--- config.mk ---
export PLATFORM = ihp-sg13g2
export DESIGN_NAME = outport_uart_tx_flat
export DESIGN_NICKNAME = d
export VERILOG_FILES = /design/src/rtl/outport_uart_tx_if.sv /design/src/rtl/outport_uart_tx.sv /design/src/flat_wrapper.sv
export SDC_FILE = /design/constraint.sdc
export NUM_CORES = 1
export LEC_CHECK = 0
export ABC_AREA = 1
export BUFFER_PORTS_ARGS = -buffer_cell sg13g2_buf_4
export CAP_MARGIN = 15
export CORE_MARGIN = 20
export CORE_UTILIZATION = 40
export DETAILED_ROUTE_END_ITERATION = 8
export HOLD_SLACK_MARGIN = 0.08
export SLEW_MARGIN = 20
export SYNTH_ARGS = -nofsm -noshare
export SYNTH_HDL_FRONTEND = slang
export SYNTH_SLANG_ARGS = --single-unit
--- constraint.sdc ---
create_clock -name clock -period 1.6 [get_ports clock]
set_clock_uncertainty 0.1 [all_clocks]
set_input_delay 0.24 -clock clock [delete_from_list [all_inputs] [get_ports clock]]
set_output_delay 0.24 -clock clock [all_outputs]
set_load 0.02 [all_outputs]
--- src/rtl/outport_uart_tx_if.sv ---
// Write bus from the CPU output port into the UART transmitter.
interface outport_uart_tx_if;
    logic        OutPortin;
    logic [31:0] OutPortData;

    modport master (output OutPortin, output OutPortData);
    modport slave  (input  OutPortin, input  OutPortData);
endinterface

--- src/rtl/outport_uart_tx.sv ---
// Queues CPU output-port words and streams each as four LSB-first UART bytes.
// Define OUTPORT_UART_PARITY_EN to add an even-parity bit to every frame.
module outport_uart_tx #(
    parameter int CLKS_PER_BIT = 434,
    parameter int FIFO_DEPTH   = 8,
    parameter int CNT_W        = 4
) (
    input  logic             clock,
    input  logic             clear,
    outport_uart_tx_if.slave i_port,
    output logic             tx,
    output logic             busy,
    output logic             fifo_full,
    output logic [CNT_W-1:0] fifo_count,
    output logic             overflow
);
    localparam int PW = (FIFO_DEPTH > 1) ? $clog2(FIFO_DEPTH) : 1;
    localparam int BW = (CLKS_PER_BIT > 1) ? $clog2(CLKS_PER_BIT) : 1;
    localparam logic [BW-1:0] BAUD_MAX = BW'(CLKS_PER_BIT - 1);

`ifdef OUTPORT_UART_PARITY_EN
    typedef enum logic [2:0] {IDLE, START, DATA, PARITY, STOP} state_t;
`else
    typedef enum logic [1:0] {IDLE, START, DATA, STOP} state_t;
`endif

    state_t          r_state;
    state_t          w_state_nxt;
    logic [1:0]      r_byte;
    logic [2:0]      r_bit;
    logic [BW-1:0]   r_baud;
    logic [31:0]     r_shift;
    logic [31:0]     r_mem [FIFO_DEPTH];
    logic [PW-1:0]   r_wptr;
    logic [PW-1:0]   r_rptr;
    logic [CNT_W-1:0] r_count;
    logic            r_overflow;

    logic            w_tick;
    logic            w_empty;
    logic            w_full;
    logic            w_pop;
    logic            w_push;
    logic [7:0]      w_cur;

    assign w_tick  = (r_baud == BAUD_MAX);
    assign w_empty = (r_count == '0);
    assign w_full  = (r_count == CNT_W'(FIFO_DEPTH));
    assign w_cur   = r_shift[{r_byte, 3'b000} +: 8];

    // A new word is loaded from IDLE, or at the end of the last stop bit
    // so consecutive words run without an idle gap.
    assign w_pop  = !w_empty &&
                    ((r_state == IDLE) ||
                     (r_state == STOP && w_tick && r_byte == 2'd3));
    assign w_push = i_port.OutPortin && (!w_full || w_pop);

    always_ff @(posedge clock) begin
        if (clear) r_state <= IDLE;
        else       r_state <= w_state_nxt;
    end

    always_comb begin
        w_state_nxt = r_state;
        unique case (r_state)
            IDLE:   if (w_pop) w_state_nxt = START;
            START:  if (w_tick) w_state_nxt = DATA;
`ifdef OUTPORT_UART_PARITY_EN
            DATA:   if (w_tick && r_bit == 3'd7) w_state_nxt = PARITY;
            PARITY: if (w_tick) w_state_nxt = STOP;
`else
            DATA:   if (w_tick && r_bit == 3'd7) w_state_nxt = STOP;
`endif
            STOP:   if (w_tick)
                        w_state_nxt = (r_byte != 2'd3 || w_pop) ? START : IDLE;
            default: w_state_nxt = IDLE;
        endcase
    end

    always_comb begin
        tx = 1'b1;
        unique case (r_state)
            START:  tx = 1'b0;
            DATA:   tx = w_cur[r_bit];
`ifdef OUTPORT_UART_PARITY_EN
            PARITY: tx = ^w_cur;
`endif
            default: tx = 1'b1;
        endcase
    end

    always_ff @(posedge clock) begin
        if (clear) begin
            r_byte  <= '0;
            r_bit   <= '0;
            r_baud  <= '0;
            r_shift <= '0;
        end else begin
            if (r_state == IDLE || w_tick) r_baud <= '0;
            else                           r_baud <= r_baud + 1'b1;
            if (w_pop) begin
                r_shift <= r_mem[r_rptr];
                r_byte  <= '0;
            end else if (r_state == STOP && w_tick) begin
                r_byte <= r_byte + 1'b1;
            end
            if (r_state == START)              r_bit <= '0;
            else if (r_state == DATA && w_tick) r_bit <= r_bit + 1'b1;
        end
    end

    always_ff @(posedge clock) begin
        if (w_push) r_mem[r_wptr] <= i_port.OutPortData;
    end

    always_ff @(posedge clock) begin
        if (clear) begin
            r_wptr     <= '0;
            r_rptr     <= '0;
            r_count    <= '0;
            r_overflow <= 1'b0;
        end else begin
            if (w_push) r_wptr <= r_wptr + 1'b1;
            if (w_pop)  r_rptr <= r_rptr + 1'b1;
            if (w_push && !w_pop)      r_count <= r_count + 1'b1;
            else if (w_pop && !w_push) r_count <= r_count - 1'b1;
            if (i_port.OutPortin && !w_push) r_overflow <= 1'b1;
        end
    end

    assign busy       = (r_state != IDLE) || !w_empty;
    assign fifo_full  = w_full;
    assign fifo_count = r_count;
    assign overflow   = r_overflow;
endmodule

--- src/flat_wrapper.sv ---
// flat-port wrapper written by rule: the top's interface ports become plain ports
module outport_uart_tx_flat 
#(
    parameter int CLKS_PER_BIT = 434,
    parameter int FIFO_DEPTH   = 8,
    parameter int CNT_W        = 4
)
  (clock, clear, tx, busy, fifo_full, fifo_count, overflow, i_port_OutPortin, i_port_OutPortData);
  outport_uart_tx_if i_port_i ();
  input  logic clock;
  input  logic clear;
  output logic tx;
  output logic busy;
  output logic fifo_full;
  output logic [CNT_W-1:0] fifo_count;
  output logic overflow;
  input wire logic [$bits(i_port_i.OutPortin)-1:0] i_port_OutPortin;
  input wire logic [$bits(i_port_i.OutPortData)-1:0] i_port_OutPortData;
  assign i_port_i.OutPortin = i_port_OutPortin;
  assign i_port_i.OutPortData = i_port_OutPortData;
  outport_uart_tx #(.CLKS_PER_BIT(CLKS_PER_BIT), .FIFO_DEPTH(FIFO_DEPTH), .CNT_W(CNT_W)) u_core (.clock(clock), .clear(clear), .i_port(i_port_i), .tx(tx), .busy(busy), .fifo_full(fifo_full), .fifo_count(fifo_count), .overflow(overflow));
endmodule
After elaboration in Yosys (flattened, before gate mapping)
Memories as Yosys holds them, arrays and structs flattened. A register that Yosys moved wholly into a read port is not among the register bits.
Cells that the tools add are included.
- output and inout port bits: 8
- logic and storage cells: 69
- memory bits (writable): 256
- register bits: 27
- input port bits: 35
- memories: 1
- memory list (memory ; words ; width ; rd ports ; clocked after memory_dff ; wr ports ; line ; RTL):
    u_core.r_mem ; 8 ; 32 ; 1 ; 1 ; 1 ; outport_uart_tx.sv:33 ; logic [31:0] r_mem [FIFO_DEPTH];
- $add $sub $neg: 7
- reduce and logical (&&, ||, !) cells: 26
- order comparisons: 1
- equal/unequal tests: 12
- shift operators: 1
- muxes and demuxes: 13
- operators by type and width (operator ; count):
    variable part select 32 x 6 -> 8 bit ; 1
    adder 3 x 1 -> 3 bit (second input constant) ; 3
    adder 9 x 1 -> 9 bit (second input constant) ; 1
    equality test 9 bit (second input constant) ; 1
    logical AND 1 bit ; 9
    2-to-1 mux 2 bit ; 4
    2-to-1 mux 4 bit ; 2
    != test 2 x 1 -> 1 bit (second input constant) ; 4
    case mux 2 bit (4 select lines) ; 1
    equality test 2 bit (second input constant) ; 3
    OR reduction 2 bit ; 3
    logical OR 1 bit ; 5
    adder 4 x 1 -> 4 bit (second input constant) ; 1
    equality test 4 bit (second input constant) ; 1
    logical NOT 1 bit ; 4
    logical NOT 4 bit ; 1
    less-than comparator 3 x 4 -> 1 bit (second input constant) ; 1
    2-to-1 mux 1 bit ; 4
    AND reduction 4 bit ; 1
    nonzero test 2 bit ; 2
    subtractor 4 x 1 -> 4 bit (second input constant) ; 1
    binary-select mux 1 bit (select 3 bit) ; 1
    equality test 3 bit (second input constant) ; 1
    adder 2 x 1 -> 2 bit (second input constant) ; 1
    4 further kinds ; 4

Logic depth before layout (Yosys ltp)
Gate-level depths: netlist (run 1).
- word-level depth: 11
- mapped depth: 15
- gate-level depth less buffers: 15

Worst setup path after synthesis (run 1)
Ideal clock, no wire load.
- kind: register to register
- start: register u_core.r_count[0] (netlist: u_core.fifo_count[0])
- end: memory u_core.r_mem[3][10]
- arrival time: 1.292 ns
- data required time: 1.373 ns
- slack: 0.081 ns
- library setup time: 0.127 ns
- stages on the path, launching flop included: 14
- period minus slack after synthesis: 1.519 ns
- buffers on the path: 2
- path through: dfrbpq_1 -> nor3_1 -> inv_1 -> nor2_1 -> nand3_1 -> nand2_2 -> nor2_2 -> inv_2 -> nor2_2 -> nand2_1 -> buf_4 -> buf_4 -> nand2_1 -> o21ai_1
- elaborated cells between the ends (all ways): 9
- classes of those cells: eq/ne (1); mux (2); reduce/logical (6)
- RTL lines (item ; line ; RTL):
    start: declaration ; outport_uart_tx.sv:36 ; logic [CNT_W-1:0] r_count;
    start signal: assignment ; outport_uart_tx.sv:125 ; if (w_push && !w_pop) r_count <= r_count + 1'b1;
    start signal: assignment ; outport_uart_tx.sv:126 ; else if (w_pop && !w_push) r_count <= r_count - 1'b1;
    equality test 4 bit ; outport_uart_tx.sv:48 ; assign w_full = (r_count == CNT_W'(FIFO_DEPTH));
    via fifo_full ; flat_wrapper.sv:14 ; output logic fifo_full;
    logical NOT 1 bit ; outport_uart_tx.sv:56 ; assign w_push = i_port.OutPortin && (!w_full || w_pop);
    logical OR 1 bit ; outport_uart_tx.sv:56 ;
    logical AND 1 bit ; outport_uart_tx.sv:56 ;
    2-to-1 mux 1 bit ; outport_uart_tx.sv:113 ; if (w_push) r_mem[r_wptr] <= i_port.OutPortData;
    2-to-1 mux 1 bit (not written as such) ; outport_uart_tx.sv:113 ;
    end: declaration ; outport_uart_tx.sv:33 ;
The timed path passes the listed nets, and every way through them passes these cells.

Worst setup path after layout (run 1)
- start: register u_core.r_baud[8]
- end: memory u_core.r_mem[2][7]
- longest elaborated chain between the ends: 9
- ends and longest elaborated chain (item ; line ; RTL):
    start: declaration ; outport_uart_tx.sv:31 ; logic [BW-1:0] r_baud;
    start signal: assignment ; outport_uart_tx.sv:100 ; else r_baud <= r_baud + 1'b1;
    equality test 9 bit ; outport_uart_tx.sv:46 ; assign w_tick = (r_baud == BAUD_MAX);
    logical AND 1 bit (2 in series) ; outport_uart_tx.sv:55 ; (r_state == STOP && w_tick && r_byte == 2'd3));
    logical OR 1 bit ; outport_uart_tx.sv:54 ; ((r_state == IDLE) ||
    logical AND 1 bit ; outport_uart_tx.sv:53 ; assign w_pop = !w_empty &&
    logical OR 1 bit ; outport_uart_tx.sv:56 ;
    logical AND 1 bit ; outport_uart_tx.sv:56 ;
    2-to-1 mux 1 bit ; outport_uart_tx.sv:113 ;
    2-to-1 mux 1 bit (not written as such) ; outport_uart_tx.sv:113 ;
No other way between the ends.

==> metrics.txt, run 1 <==
result of the run=finished, violations left; violations in the final reports=setup timing; first-pass GRT wire length=just over 80 mm; Setup Crit Path Kind=reg2reg; First-pass DRT Iterations=4; routed vias=12,600; worst reg2reg path startpoint=u_core.r_baud[8]; share of the synthesized area in the top cell type=0.570; most heavily used metal layer in global routing=Metal2; Max FO, Critical Path=8; pins over their fanout limit=0; number of buffers created by CTS=49; worst hold slack=~0.18 ns; Post-Synthesis Cells=1,631; Post-Place Cells=2,083; num ports=43; minimum clock period after layout=between 1.5 and 2 ns; sum of overflow across all layers after global routing=0; Switching Power=6.31 mW; number of violations of the max-capacitance limit=0; Cell Area, Synth=between 20,000 and 30,000 um^2; antenna diode count=0; RSZ-0062 raised after global routing=yes; commonest register cell after synthesis=sg13g2_dfrbpq_1; DPL Wire Length=39.7 mm; number of nets with antenna violations after routing=0; R2R Path End=u_core.r_mem[2][7]; Die Y=approximately 300 um; synthesized area per cell=16.6 um^2; row count=just under 70; number of standard cells in the layout, taps in and fillers out=approximately 2,200; Total Negative Setup Slacks=-26.20 ns; cells on worst reg2reg path=14; Peak supply drop=0.0294 V; initial antenna violation count=0; pre-CTS setup slack=-0.263 ns; Period Utilization, post-route=1.12; data arrival time of the worst path=roughly 1.9 ns; Starting Density=0.406; CTS tree=done; leakage power of the design=about 2100 nW; Final Hold Vio Count=0; via count of the first global-routing pass=12,600; reg-to-reg setup timing slack=-0.19 ns; transition time at the pin with the least slew margin=just under 0.3 ns; via/cell ratio=between 5 and 6; number of well taps=0; number of setup violations in the final report=roughly 260; CTS H-Tree Depth=3; cell with the most instances after synthesis=sg13g2_dfrbpq_1; cell types occupying the most area after synthesis=sg13g2_dfrbpq_1 57%, sg13g2_o21ai_1 8.1%, sg13g2_a21oi_1 8.0%; Slew Viols, Final=0; root buffer cell=sg13g2_buf_8; compound-cell area share of the yosys netlist=0.186; start point of the worst hold path=u_core.r_mem[3][13]; Clk network pwr share=0.243; main combinational cell family by area after synthesis=compound AO/OA/AOI/OAI gates; WL per Instance=25.5 um; sequential power share=0.543; number of synthesis warnings=1; switch share=0.239; number of input and output port buffers inserted=between 40 and 50; clock-pin slew of the registers on the worst-case setup and hold paths=approximately 0.030 ns; Startpoint Class=flop; total routed wirelength=between 50 and 60 mm; Cell Pwr Density=a little under 700 nW/um^2; deepest clock path buffer count=3; Comb power frac=0.214; weighted congestion reported at the end of routability-driven placement=~0.47; Die Area=roughly 90,000 um^2; Setup crit end kind=flop; fraction of final layout cells with drive strength greater than 1=0.263; maximum number of pins on one net before global-route repair=9; Achievable Freq=around 560 MHz; hold depth=2; relative max-transition margin=0.881; share of synthesized cell area in and, or, nand and nor gates=0.149; Die X-Extent=between 300 and 400 um; FF+latch count, synth=~320; top post-synthesis cells by count=315 x sg13g2_dfrbpq_1, 243 x sg13g2_o21ai_1, 239 x sg13g2_a21oi_1, 216 x sg13g2_nand2_1, 160 x sg13g2_nor2_1; Setup WS post-layout=-0.192 ns; Area growth syn-to-layout=40.3%; required time reported for the critical path endpoint=1.69 ns; path class of the lowest-slack min-delay path=reg2reg; DRT iter0 DRCs=around 670; Unique masters post-synth=29; cell internal pwr=20.0 mW; global routing usage on Metal4=0.000143; area leader, netlist=sg13g2_dfrbpq_1; multiplexer share of the synthesized area=0.00201; Num Clock Sinks=315; sequential element share of the synthesized area=0.570; hold endpoint=u_core.r_mem[3][13]; xor/xnor cell area share of the yosys netlist=0.00107; post-layout utilization of the core=0.569; GRT Metal2 Usage=0.185; area of the core=66,700 um^2; number of nets in the final layout=2,269; clock insertion delay at the later pin of the skew report=around 0.32 ns; GRT Metal3 Usage=0.125; GRT Resource Usage Total=0.0761; remaining routing DRC violations=0
==> cell type report <==
cell class              instances  area [um^2]
fillers                      3403        28700
tie cells                     315         2290
repair buffers                355         7000
flip-flops and latches        315        15400
inverters                     146          818
clock buffers                  50         2070
multi-input cells            1052        10400
==> registers in the layout, indices dropped and copies added (netlist names) <==
| name | cells |
|---|---|
| u_core.overflow | 1 |
| u_core.r_byte | 2 |
| u_core.r_rptr | 3 |
| u_core.r_state | 2 |
| u_core.r_wptr | 3 |
| u_core.r_mem | 256 |
| u_core.r_shift | 32 |
| u_core.r_bit | 3 |
| u_core.fifo_count | 4 |
| u_core.r_baud | 9 |
==> how the worst max path moves through the flow <==
stage	startpoint	to	slack (ns)	cells past startpoint
6_report	u_core.r_baud[8]	u_core.r_mem[2][7]	-0.19	14
5_1_grt	u_core.r_baud[8]	u_core.r_mem[2][7]	-0.31	14
3_5_place_dp	u_core.r_baud[1]	u_core.r_mem[6][24]	-0.26	14
3_3_place_gp	u_core.r_baud[1]	u_core.r_mem[0][15]	-0.07	14
2_1_floorplan	u_core.fifo_count[0]	u_core.r_mem[3][10]	0.08	13
4_1_cts	u_core.r_byte[0]	tx	-0.13	10
==> repair_timing <==
item	4_1_cts	5_1_grt
resized for setup	64	514
pin swaps	9	20
hold endpoints to repair	78	0
hold buffers	34	0
setup buffers	28	41
endpoints found under the setup margin	240	289
==> power groups by stage <==
| stage | Clock [mW] | Combinational [mW] | Sequential (mW) |
|---|---|---|---|
| global placement | 0 | 4.58 | 14.2 |
| floorplan | 0 | 3.22 | 14.0 |
| finish | 6.41 | 5.64 | 14.3 |
| CTS | 6.46 | 4.85 | 14.2 |
| global route | 6.72 | 6.25 | 14.4 |
| detailed placement | 0 | 4.70 | 14.3 |
==> cell families (layout without fill, tap and decap cells) <==
| group | count (synthesis) | count (layout) |
|---|---|---|
| compound gates | 532 | 532 |
| simple gates | 515 | 515 |
| flops | 315 | 315 |
| buf+inv | 263 | 551 |
| mux | 3 | 3 |
| xor+xnor | 2 | 2 |
| other cells | 1 | 315 |
==> per-layer routing <==
metal / wire, um / vias up
Metal1: - / 6634
Metal2: 30700 / 5675
Metal3: 24200 / 323
Metal4: 1900 / 11
Metal5: 78 / -
==> placed cells by master (no fill, tap or decap) <==
master                Yosys  final
sg13g2_dlygate4sd3_1      0     34
sg13g2_tiehi              1    315
sg13g2_a21o_1             7      7
sg13g2_buf_1             57    103
sg13g2_inv_1            140    135
sg13g2_a21oi_2            0     88
sg13g2_nor2_2             2    117
sg13g2_a22oi_1           15     15
sg13g2_inv_2              5     10
sg13g2_nand2_1          216    135
sg13g2_a221oi_1          28     28
sg13g2_or2_1              1      1
sg13g2_a21oi_1          239    151
sg13g2_xnor2_1            2      2
sg13g2_inv_4              1      1
sg13g2_nor2b_2            0      1
sg13g2_nand2_2            6     87
sg13g2_dfrbpq_1         315    310
sg13g2_dfrbpq_2           0      5
sg13g2_nor2b_1            7      6
sg13g2_mux2_1             3      3
sg13g2_nand2b_1          10      9
sg13g2_buf_4             11     48
sg13g2_nor3_1            26     19
sg13g2_nor3_2             2      9
sg13g2_nand4_1            3      3
sg13g2_nor4_1             1      1
sg13g2_o21ai_1          243    243
sg13g2_buf_16             0    112
sg13g2_buf_2              2     38
sg13g2_nor2_1           160     45
sg13g2_buf_8             47     70
sg13g2_nand3_1           80     80
sg13g2_nand2b_2           0      1
sg13g2_and2_1             1      1
==> stage by stage <==
| stage | area, um^2 | power [mW] |
|---|---|---|
| after detailed placement | 30500 | 19.0 |
| after global routing | 38000 | 27.4 |
| after global placement | 30500 | 18.8 |
| final | 38000 | 26.3 |
| after CTS | 33700 | 25.5 |
| after floorplan | 29400 | 17.2 |
==> critical path, stage by stage, from the launching register on <==
cell and delay [ns]:
sg13g2_dfrbpq_1 0.20, sg13g2_nand2_2 0.07, sg13g2_nor3_2 0.11, sg13g2_nand4_1 0.15, sg13g2_nand3_1 0.10, sg13g2_nand2_2 0.11, sg13g2_inv_2 0.06, sg13g2_nand2_2 0.06
sg13g2_buf_2 0.10, sg13g2_nor3_2 0.18, sg13g2_buf_8 0.18, sg13g2_buf_8 0.10, sg13g2_buf_16 0.07, sg13g2_nor2_2 0.02, sg13g2_a21oi_1 0.05
No activity file was read; power rests on OpenSTA's default activity.
==> run 2, diff against run 1 <==
--- a/config.mk
+++ b/config.mk
@@ -11,7 +11,9 @@
 export CORE_MARGIN = 20
 export CORE_UTILIZATION = 40
 export DETAILED_ROUTE_END_ITERATION = 8
+export GPL_TIMING_DRIVEN = 0
 export HOLD_SLACK_MARGIN = 0.08
+export SKIP_CTS_REPAIR_TIMING = 1
 export SLEW_MARGIN = 20
 export SYNTH_ARGS = -nofsm -noshare
 export SYNTH_HDL_FRONTEND = slang
==> run 2 against run 1 <==
Net effect: the run still ends with setup timing unresolved; flip-flop and latch count did not move; power rose by 7.9%; cell count rose by 0.63%; hold slack got worse by 0.069 ns; global-route usage rose by 3.0 points; clock-buffer cell count did not move; critical path type unchanged; highest routed layer unchanged.
==> metrics.txt, run 2 (synthesis results as in run 1) <==
via count of the first global-routing pass=13,100 (was 12,600); deepest clock path buffer count=3 (unchanged); clock-pin slew of the registers on the worst-case setup and hold paths=0.03 ns (about the same); stage delay of the slowest cell on the critical path=0.19 ns (was 0.20 ns); worst reg2reg path startpoint=u_core.r_baud[1] (was u_core.r_baud[8]); Die Area=90,100 um^2 (unchanged); total routed wirelength=82.2 mm (was 56.8 mm); DPL Wire Length=57.0 mm (was 39.7 mm); WL per Instance=36.6 um (was 25.5 um); Startpoint Class=flop (unchanged); weighted congestion reported at the end of routability-driven placement=0.479 (was 0.469); Switching Power=7.53 mW (was 6.31 mW); count of fill cells added during filler insertion=3,222 (was 3,403); area of the core=66,700 um^2 (unchanged); post-layout utilization of the core=0.599 (was 0.569); GRT Resource Usage Total=0.106 (was 0.0761); initial antenna violation count=0 (unchanged); number of nets with antenna violations after routing=0 (unchanged); root buffer cell=sg13g2_buf_8 (unchanged); CP top delay family=simple AND/OR/NAND/NOR gates (unchanged); maximum number of pins on one net before global-route repair=9 (unchanged); via/cell ratio=6.30 (was 5.66); path class of the lowest-slack min-delay path=in2reg (was reg2reg); cell internal pwr=20.9 mW (was 20.0 mW); number of setup violations in the final report=263 (was 261); routed vias=14,200 (was 12,600); Max FO, Critical Path=8 (unchanged); data arrival time of the worst path=2.00 ns (was 1.88 ns); Post-Place Cells=2,095 (was 2,083); pre-CTS setup slack=-0.909 ns (was -0.263 ns); First-pass DRT Iterations=5 (was 4); required time reported for the critical path endpoint=1.66 ns (was 1.69 ns); worst hold slack=0.114 ns (was 0.183 ns); Die X-Extent=300 um (unchanged); number of flip-flops under the largest register name=256 (unchanged); Clk network pwr share=0.229 (was 0.243); Period Utilization, post-route=1.21 (was 1.12); DRT iter0 DRCs=1,239 (was 674); violations in the final reports=setup timing (unchanged); sequential power share=0.503 (was 0.543); fraction of final layout cells with drive strength greater than 1=0.283 (was 0.263); transition time at the pin with the least slew margin=0.387 ns (was 0.298 ns); first-pass GRT wire length=105 mm (was 82.4 mm); Setup crit end kind=flop (unchanged); CTS tree=done (unchanged); sum of overflow across all layers after global routing=0 (unchanged); Area growth syn-to-layout=47.5% (was 40.3%); remaining routing DRC violations=0 (unchanged); Final Hold Vio Count=0 (unchanged); relative max-transition margin=0.846 (was 0.881); most common cell after layout, fill and taps aside=sg13g2_tiehi (unchanged); CP Capture Point=u_core.r_mem[7][6] (was u_core.r_mem[2][7]); CTS H-Tree Depth=3 (unchanged); number of nets in the final layout=2,283 (was 2,269); number of violations of the max-capacitance limit=0 (unchanged); slowest CP cell=sg13g2_dfrbpq_2 (was sg13g2_dfrbpq_1); RSZ-0062 raised after global routing=yes (unchanged); number of input and output port buffers inserted=41 (was 42); number of well taps=0 (unchanged); top library cells by usage in the layout, fill and taps aside=315 x sg13g2_tiehi, 306 x sg13g2_dfrbpq_1, 243 x sg13g2_o21ai_1 (was 315 x sg13g2_tiehi, 310 x sg13g2_dfrbpq_1, 243 x sg13g2_o21ai_1); num ports=43 (unchanged); start point of the worst hold path=i_port_OutPortData[21] (was u_core.r_mem[3][13]); critical-path cell list=inv_2, nand2_2, nor3_2, nand4_1, buf_2, nand3_1, nand2_2, nor2_2, inv_2, nor2_2, nand2_2, buf_8, buf_16, buf_16, buf_16, o21ai_1 (was nand2_2, nor3_2, nand4_1, nand3_1, nand2_2, inv_2, nand2_2, buf_2, nor3_2, buf_8, buf_8, buf_16, nor2_2, a21oi_1); Slew Viols, Final=0 (unchanged); Peak supply drop=0.00939 V (was 0.0294 V); Die Y=300 um (unchanged); register bank with the most flops=u_core.r_mem (unchanged); Starting Density=0.406 (unchanged); minimum clock period after layout=1.94 ns (was 1.79 ns); switch share=0.265 (was 0.239); number of stages on the worst setup path=16 (was 14); clock insertion delay at the later pin of the skew report=0.32 ns (about the same); Crit. Startpoint=u_core.r_baud[1] (was u_core.r_baud[8]); Num Clock Sinks=315 (unchanged); Setup Crit Path Kind=reg2reg (unchanged); Cell Pwr Density=712 nW/um^2 (was 693 nW/um^2); Achievable Freq=516 MHz (was 558 MHz); Setup WS post-layout=-0.337 ns (was -0.192 ns); number of standard cells in the layout, taps in and fillers out=2,247 (was 2,233); Total Power Consumption=28.4 mW (was 26.3 mW); result of the run=finished, violations left (unchanged); antenna diode count=0 (unchanged); R2R Path End=u_core.r_mem[7][6] (was u_core.r_mem[2][7]); number of buffers and inverters on the critical path=7 (was 5); row count=68 (unchanged); leakage power of the design=2090 nW (was 2150 nW); cells on worst reg2reg path=16 (was 14); number of buffers created by CTS=49 (unchanged); biggest registers after layout=u_core.r_mem x256, u_core.r_shift x32, u_core.r_baud x9 (unchanged); pins over their fanout limit=0 (unchanged); Comb power frac=0.268 (was 0.214); reg-to-reg setup timing slack=-0.34 ns (was -0.19 ns)
[run 2: cell count changes in the layout (fill, tap and decap cells not counted), moves of 7 or more]
cell,previous run,this run
sg13g2_a21oi_1,151,140
sg13g2_buf_2,38,26
sg13g2_buf_1,103,68
sg13g2_nor2_1,45,63
sg13g2_buf_16,112,153
sg13g2_nor2_2,117,99
sg13g2_a21oi_2,88,99
sg13g2_buf_4,48,55
sg13g2_buf_8,70,84
[run 2: power groups by stage]
| stage | registers (mW) | clock network, mW | logic, mW |
|---|---|---|---|
| 2_1_floorplan | 14.0 | 0 | 3.22 |
| 3_3_place_gp | 14.2 | 0 | 5.02 |
| 3_5_place_dp | 14.2 | 0 | 5.43 |
| 4_1_cts | 14.1 | 6.48 | 5.46 |
| 5_1_grt | 14.4 | 6.79 | 8.12 |
| 6_report | 14.3 | 6.52 | 7.62 |
[run 2: area by class of cell]
type	instances	area [um^2]	share of cell area
Buffer	113	2900	0.0725
Tie cell	315	2290	0.0572
Multi-Input combinational cell	1052	10400	0.260
Inverter	146	851	0.0213
Sequential cell	315	15400	0.387
Clock buffer	50	2070	0.0519
Timing Repair Buffer	256	6020	0.151
[run 2: worst register-to-register path: stages (launching register included)]
cell and delay (ns):
sg13g2_dfrbpq_2 0.19, sg13g2_inv_2 0.03, sg13g2_nand2_2 0.05, sg13g2_nor3_2 0.12, sg13g2_nand4_1 0.14, sg13g2_buf_2 0.12
sg13g2_nand3_1 0.06, sg13g2_nand2_2 0.12, sg13g2_nor2_2 0.12, sg13g2_inv_2 0.07, sg13g2_nor2_2 0.11, sg13g2_nand2_2 0.09
sg13g2_buf_8 0.10, sg13g2_buf_16 0.08, sg13g2_buf_16 0.08, sg13g2_buf_16 0.08, sg13g2_o21ai_1 0.13
[run 2: worst min-delay path by stage]
stage | endpoint | depth (start not counted)
floorplan | u_core.r_baud[0] | 1
global placement | u_core.r_baud[0] | 1
detailed placement | u_core.r_mem[7][24] | 2
CTS | u_core.r_mem[1][10] | 3
global route | u_core.r_mem[0][21] | 3
finish | u_core.r_mem[6][21] | 3
[run 2: routing by layer]
layer | track usage | wire (um)
Metal4 | 0.0112 | 9270
Metal2 | 0.251 | 39200
Metal3 | 0.169 | 32900
Metal5 | 0.000802 | 769
[run 2: metrics by stage]
stage | setup TNS [ns] | area [um^2]
4_1_cts | -215.14 | 32800
3_3_place_gp | -56.60 | 30000
3_5_place_dp | -210.69 | 30800
5_1_grt | -89.28 | 40000
6_report | -55.19 | 40000
2_1_floorplan | 0 | 29400
==> run 3, diff against run 2 <==
--- a/config.mk
+++ b/config.mk
@@ -9,10 +9,11 @@
 export BUFFER_PORTS_ARGS = -buffer_cell sg13g2_buf_4
 export CAP_MARGIN = 15
 export CORE_MARGIN = 20
-export CORE_UTILIZATION = 40
+export CORE_UTILIZATION = 61
 export DETAILED_ROUTE_END_ITERATION = 8
 export GPL_TIMING_DRIVEN = 0
 export HOLD_SLACK_MARGIN = 0.08
+export PLACE_DENSITY = 0.82
 export SKIP_CTS_REPAIR_TIMING = 1
 export SLEW_MARGIN = 20
 export SYNTH_ARGS = -nofsm -noshare
==> run 3 against run 2 <==
Net effect: the flow still finishes with violations (setup timing); via count up 21%; die area is 30% lower; fmax down 5.0%; setup slack worse by 0.10 ns; critical path depth shrank 1; register-to-register slack lost 0.10 ns; cell count is 0.76% higher; clock power grew 2%; non-clock buffer count is 17 higher; utilization grew 32 points; clock-buffer cell count is the same; hold slack gained 0.071 ns; critical path type unchanged.
==> metrics.txt, run 3 (synthesis results as in run 1) <==
result of the run=finished, violations left (unchanged); violations in the final reports=setup timing (unchanged); number of buffers created by CTS=49 (unchanged); Num Clock Sinks=315 (unchanged); Starting Density=0.620 (was 0.406); data arrival time of the worst path=2.09 ns (was 2.00 ns); RSZ-0062 raised after global routing=yes (unchanged); via count of the first global-routing pass=13,000 (was 13,100); Final Hold Vio Count=0 (unchanged); Area growth syn-to-layout=48.4% (was 47.5%); Setup Crit Path Kind=reg2reg (unchanged); first-pass GRT wire length=105 mm (about the same); weighted congestion reported at the end of routability-driven placement=0.493 (was 0.479); clock insertion delay at the later pin of the skew report=0.32 ns (about the same); number of setup violations in the final report=296 (was 263); count of fill cells added during filler insertion=765 (was 3,222); minimum clock period after layout=2.04 ns (was 1.94 ns); CTS H-Tree Depth=3 (unchanged); biggest registers after layout=u_core.r_mem x256, u_core.r_shift x32, u_core.r_baud x9 (unchanged); register bank with the most flops=u_core.r_mem (unchanged); Die Y=251 um (was 300 um); area of the core=43,700 um^2 (was 66,700 um^2); Max FO, Critical Path=8 (unchanged); required time reported for the critical path endpoint=1.66 ns (about the same); number of well taps=0 (unchanged); maximum number of pins on one net before global-route repair=9 (unchanged); Setup crit end kind=flop (unchanged); row count=55 (was 68); transition time at the pin with the least slew margin=0.398 ns (was 0.387 ns); total routed wire length on the Metal2 layer=42.4 mm (was 39.2 mm); number of input and output port buffers inserted=41 (unchanged); Die Area=62,900 um^2 (was 90,100 um^2); post-layout utilization of the core=0.919 (was 0.599); remaining routing DRC violations=0 (unchanged); most common cell after layout, fill and taps aside=sg13g2_tiehi (unchanged); path class of the lowest-slack min-delay path=reg2reg (was in2reg); Startpoint Class=flop (unchanged); Cell Pwr Density=742 nW/um^2 (was 712 nW/um^2); relative max-transition margin=0.841 (was 0.846); top library cells by usage in the layout, fill and taps aside=315 x sg13g2_tiehi, 305 x sg13g2_dfrbpq_1, 243 x sg13g2_o21ai_1 (was 315 x sg13g2_tiehi, 306 x sg13g2_dfrbpq_1, 243 x sg13g2_o21ai_1); fraction of final layout cells with drive strength greater than 1=0.288 (was 0.283); number of nets in the final layout=2,300 (was 2,283); Achievable Freq=491 MHz (was 516 MHz); clock-pin slew of the registers on the worst-case setup and hold paths=0.03 ns (about the same); total routed wirelength=104 mm (was 82.2 mm); number of flip-flops under the largest register name=256 (unchanged); sum of overflow across all layers after global routing=0 (unchanged); cell area after placement=30,800 um^2 (unchanged); Total Power Consumption=29.8 mW (was 28.4 mW); post-route design area=40,200 um^2 (was 40,000 um^2); GRT Resource Usage Total=0.151 (was 0.106); deepest clock path buffer count=3 (unchanged); routed vias=17,100 (was 14,200); Slew Viols, Final=0 (unchanged); initial antenna violation count=0 (unchanged); CTS tree=done (unchanged); root buffer cell=sg13g2_buf_8 (unchanged); Peak supply drop=0.0354 V (was 0.00939 V); leakage power of the design=769 nW (was 2090 nW); WL per Instance=46.0 um (was 36.6 um); pins over their fanout limit=0 (unchanged); DRT iter0 DRCs=2,498 (was 1,239); antenna diode count=0 (unchanged); Metal4 wirelength from detailed routing=21.6 mm (was 9.27 mm); via/cell ratio=7.55 (was 6.30); number of violations of the max-capacitance limit=0 (unchanged); number of nets with antenna violations after routing=0 (unchanged); num ports=43 (unchanged); Period Utilization, post-route=1.27 (was 1.21); DPL Wire Length=55.9 mm (was 57.0 mm); Metal3 Wirelength=38.6 mm (was 32.9 mm); Die X-Extent=251 um (was 300 um); Setup WS post-layout=-0.439 ns (was -0.337 ns); First-pass DRT Iterations=5 (unchanged)
[run 3: stage by stage]
stage          worst slack (ns)  setup TNS [ns]  hold slack, ns  instances
3_5_place_dp              -1.04         -228.45           0.181       2095
4_1_cts                   -1.04         -235.38         -0.0222       2145
3_3_place_gp             -0.362          -54.58           0.172       1986
6_report                 -0.439          -87.04           0.185       2264
5_1_grt                  -0.547         -117.24           0.166       2264
2_1_floorplan            0.0807               0           0.159       1945
[run 3: power breakdown]
group	internal, mW	switching, mW
logic	3.43	5.23
clock network	4.13	2.53
registers	13.5	1.01
total	21.1	8.78
[run 3: critical path, cell delays in order (launching register included)]
cell,delay [ns]
sg13g2_dfrbpq_2,0.20
sg13g2_nand2_2,0.06
sg13g2_nor3_2,0.13
sg13g2_nand4_1,0.17
sg13g2_buf_2,0.13
sg13g2_nand3_1,0.06
sg13g2_nand2_2,0.11
sg13g2_nor2_2,0.12
sg13g2_inv_2,0.07
sg13g2_nor2_2,0.12
sg13g2_nand2_2,0.09
sg13g2_buf_8,0.10
sg13g2_buf_16,0.09
sg13g2_buf_16,0.08
sg13g2_buf_1,0.07
sg13g2_o21ai_1,0.16
[run 3: final timing paths]
path              cells after the start              from                  end  slack, ns
hold / removal                        1  u_core.r_baud[0]     u_core.r_baud[0]       0.19
setup / recovery                     15  u_core.r_baud[5]  u_core.r_mem[3][24]      -0.44
setup reg to reg                     15  u_core.r_baud[5]  u_core.r_mem[3][24]      -0.44
hold reg to reg                       1  u_core.r_baud[0]     u_core.r_baud[0]       0.19
[run 3: final cells by class]
cell class                      instances  area (um^2)  share of cell area
Tie cell                              315         2290              0.0569
Multi-Input combinational cell       1052        10500               0.261
Timing Repair Buffer                  277         6370               0.159
Inverter                              146          860              0.0214
Sequential cell                       315        15400               0.384
Buffer                                109         2660              0.0661
Clock buffer                           50         2070              0.0516
[run 3: layer usage]
metal / part of all wire / track usage
Metal5: 0.016 / 0.000667
Metal4: 0.21 / 0.0285
Metal3: 0.37 / 0.223
Metal2: 0.41 / 0.373
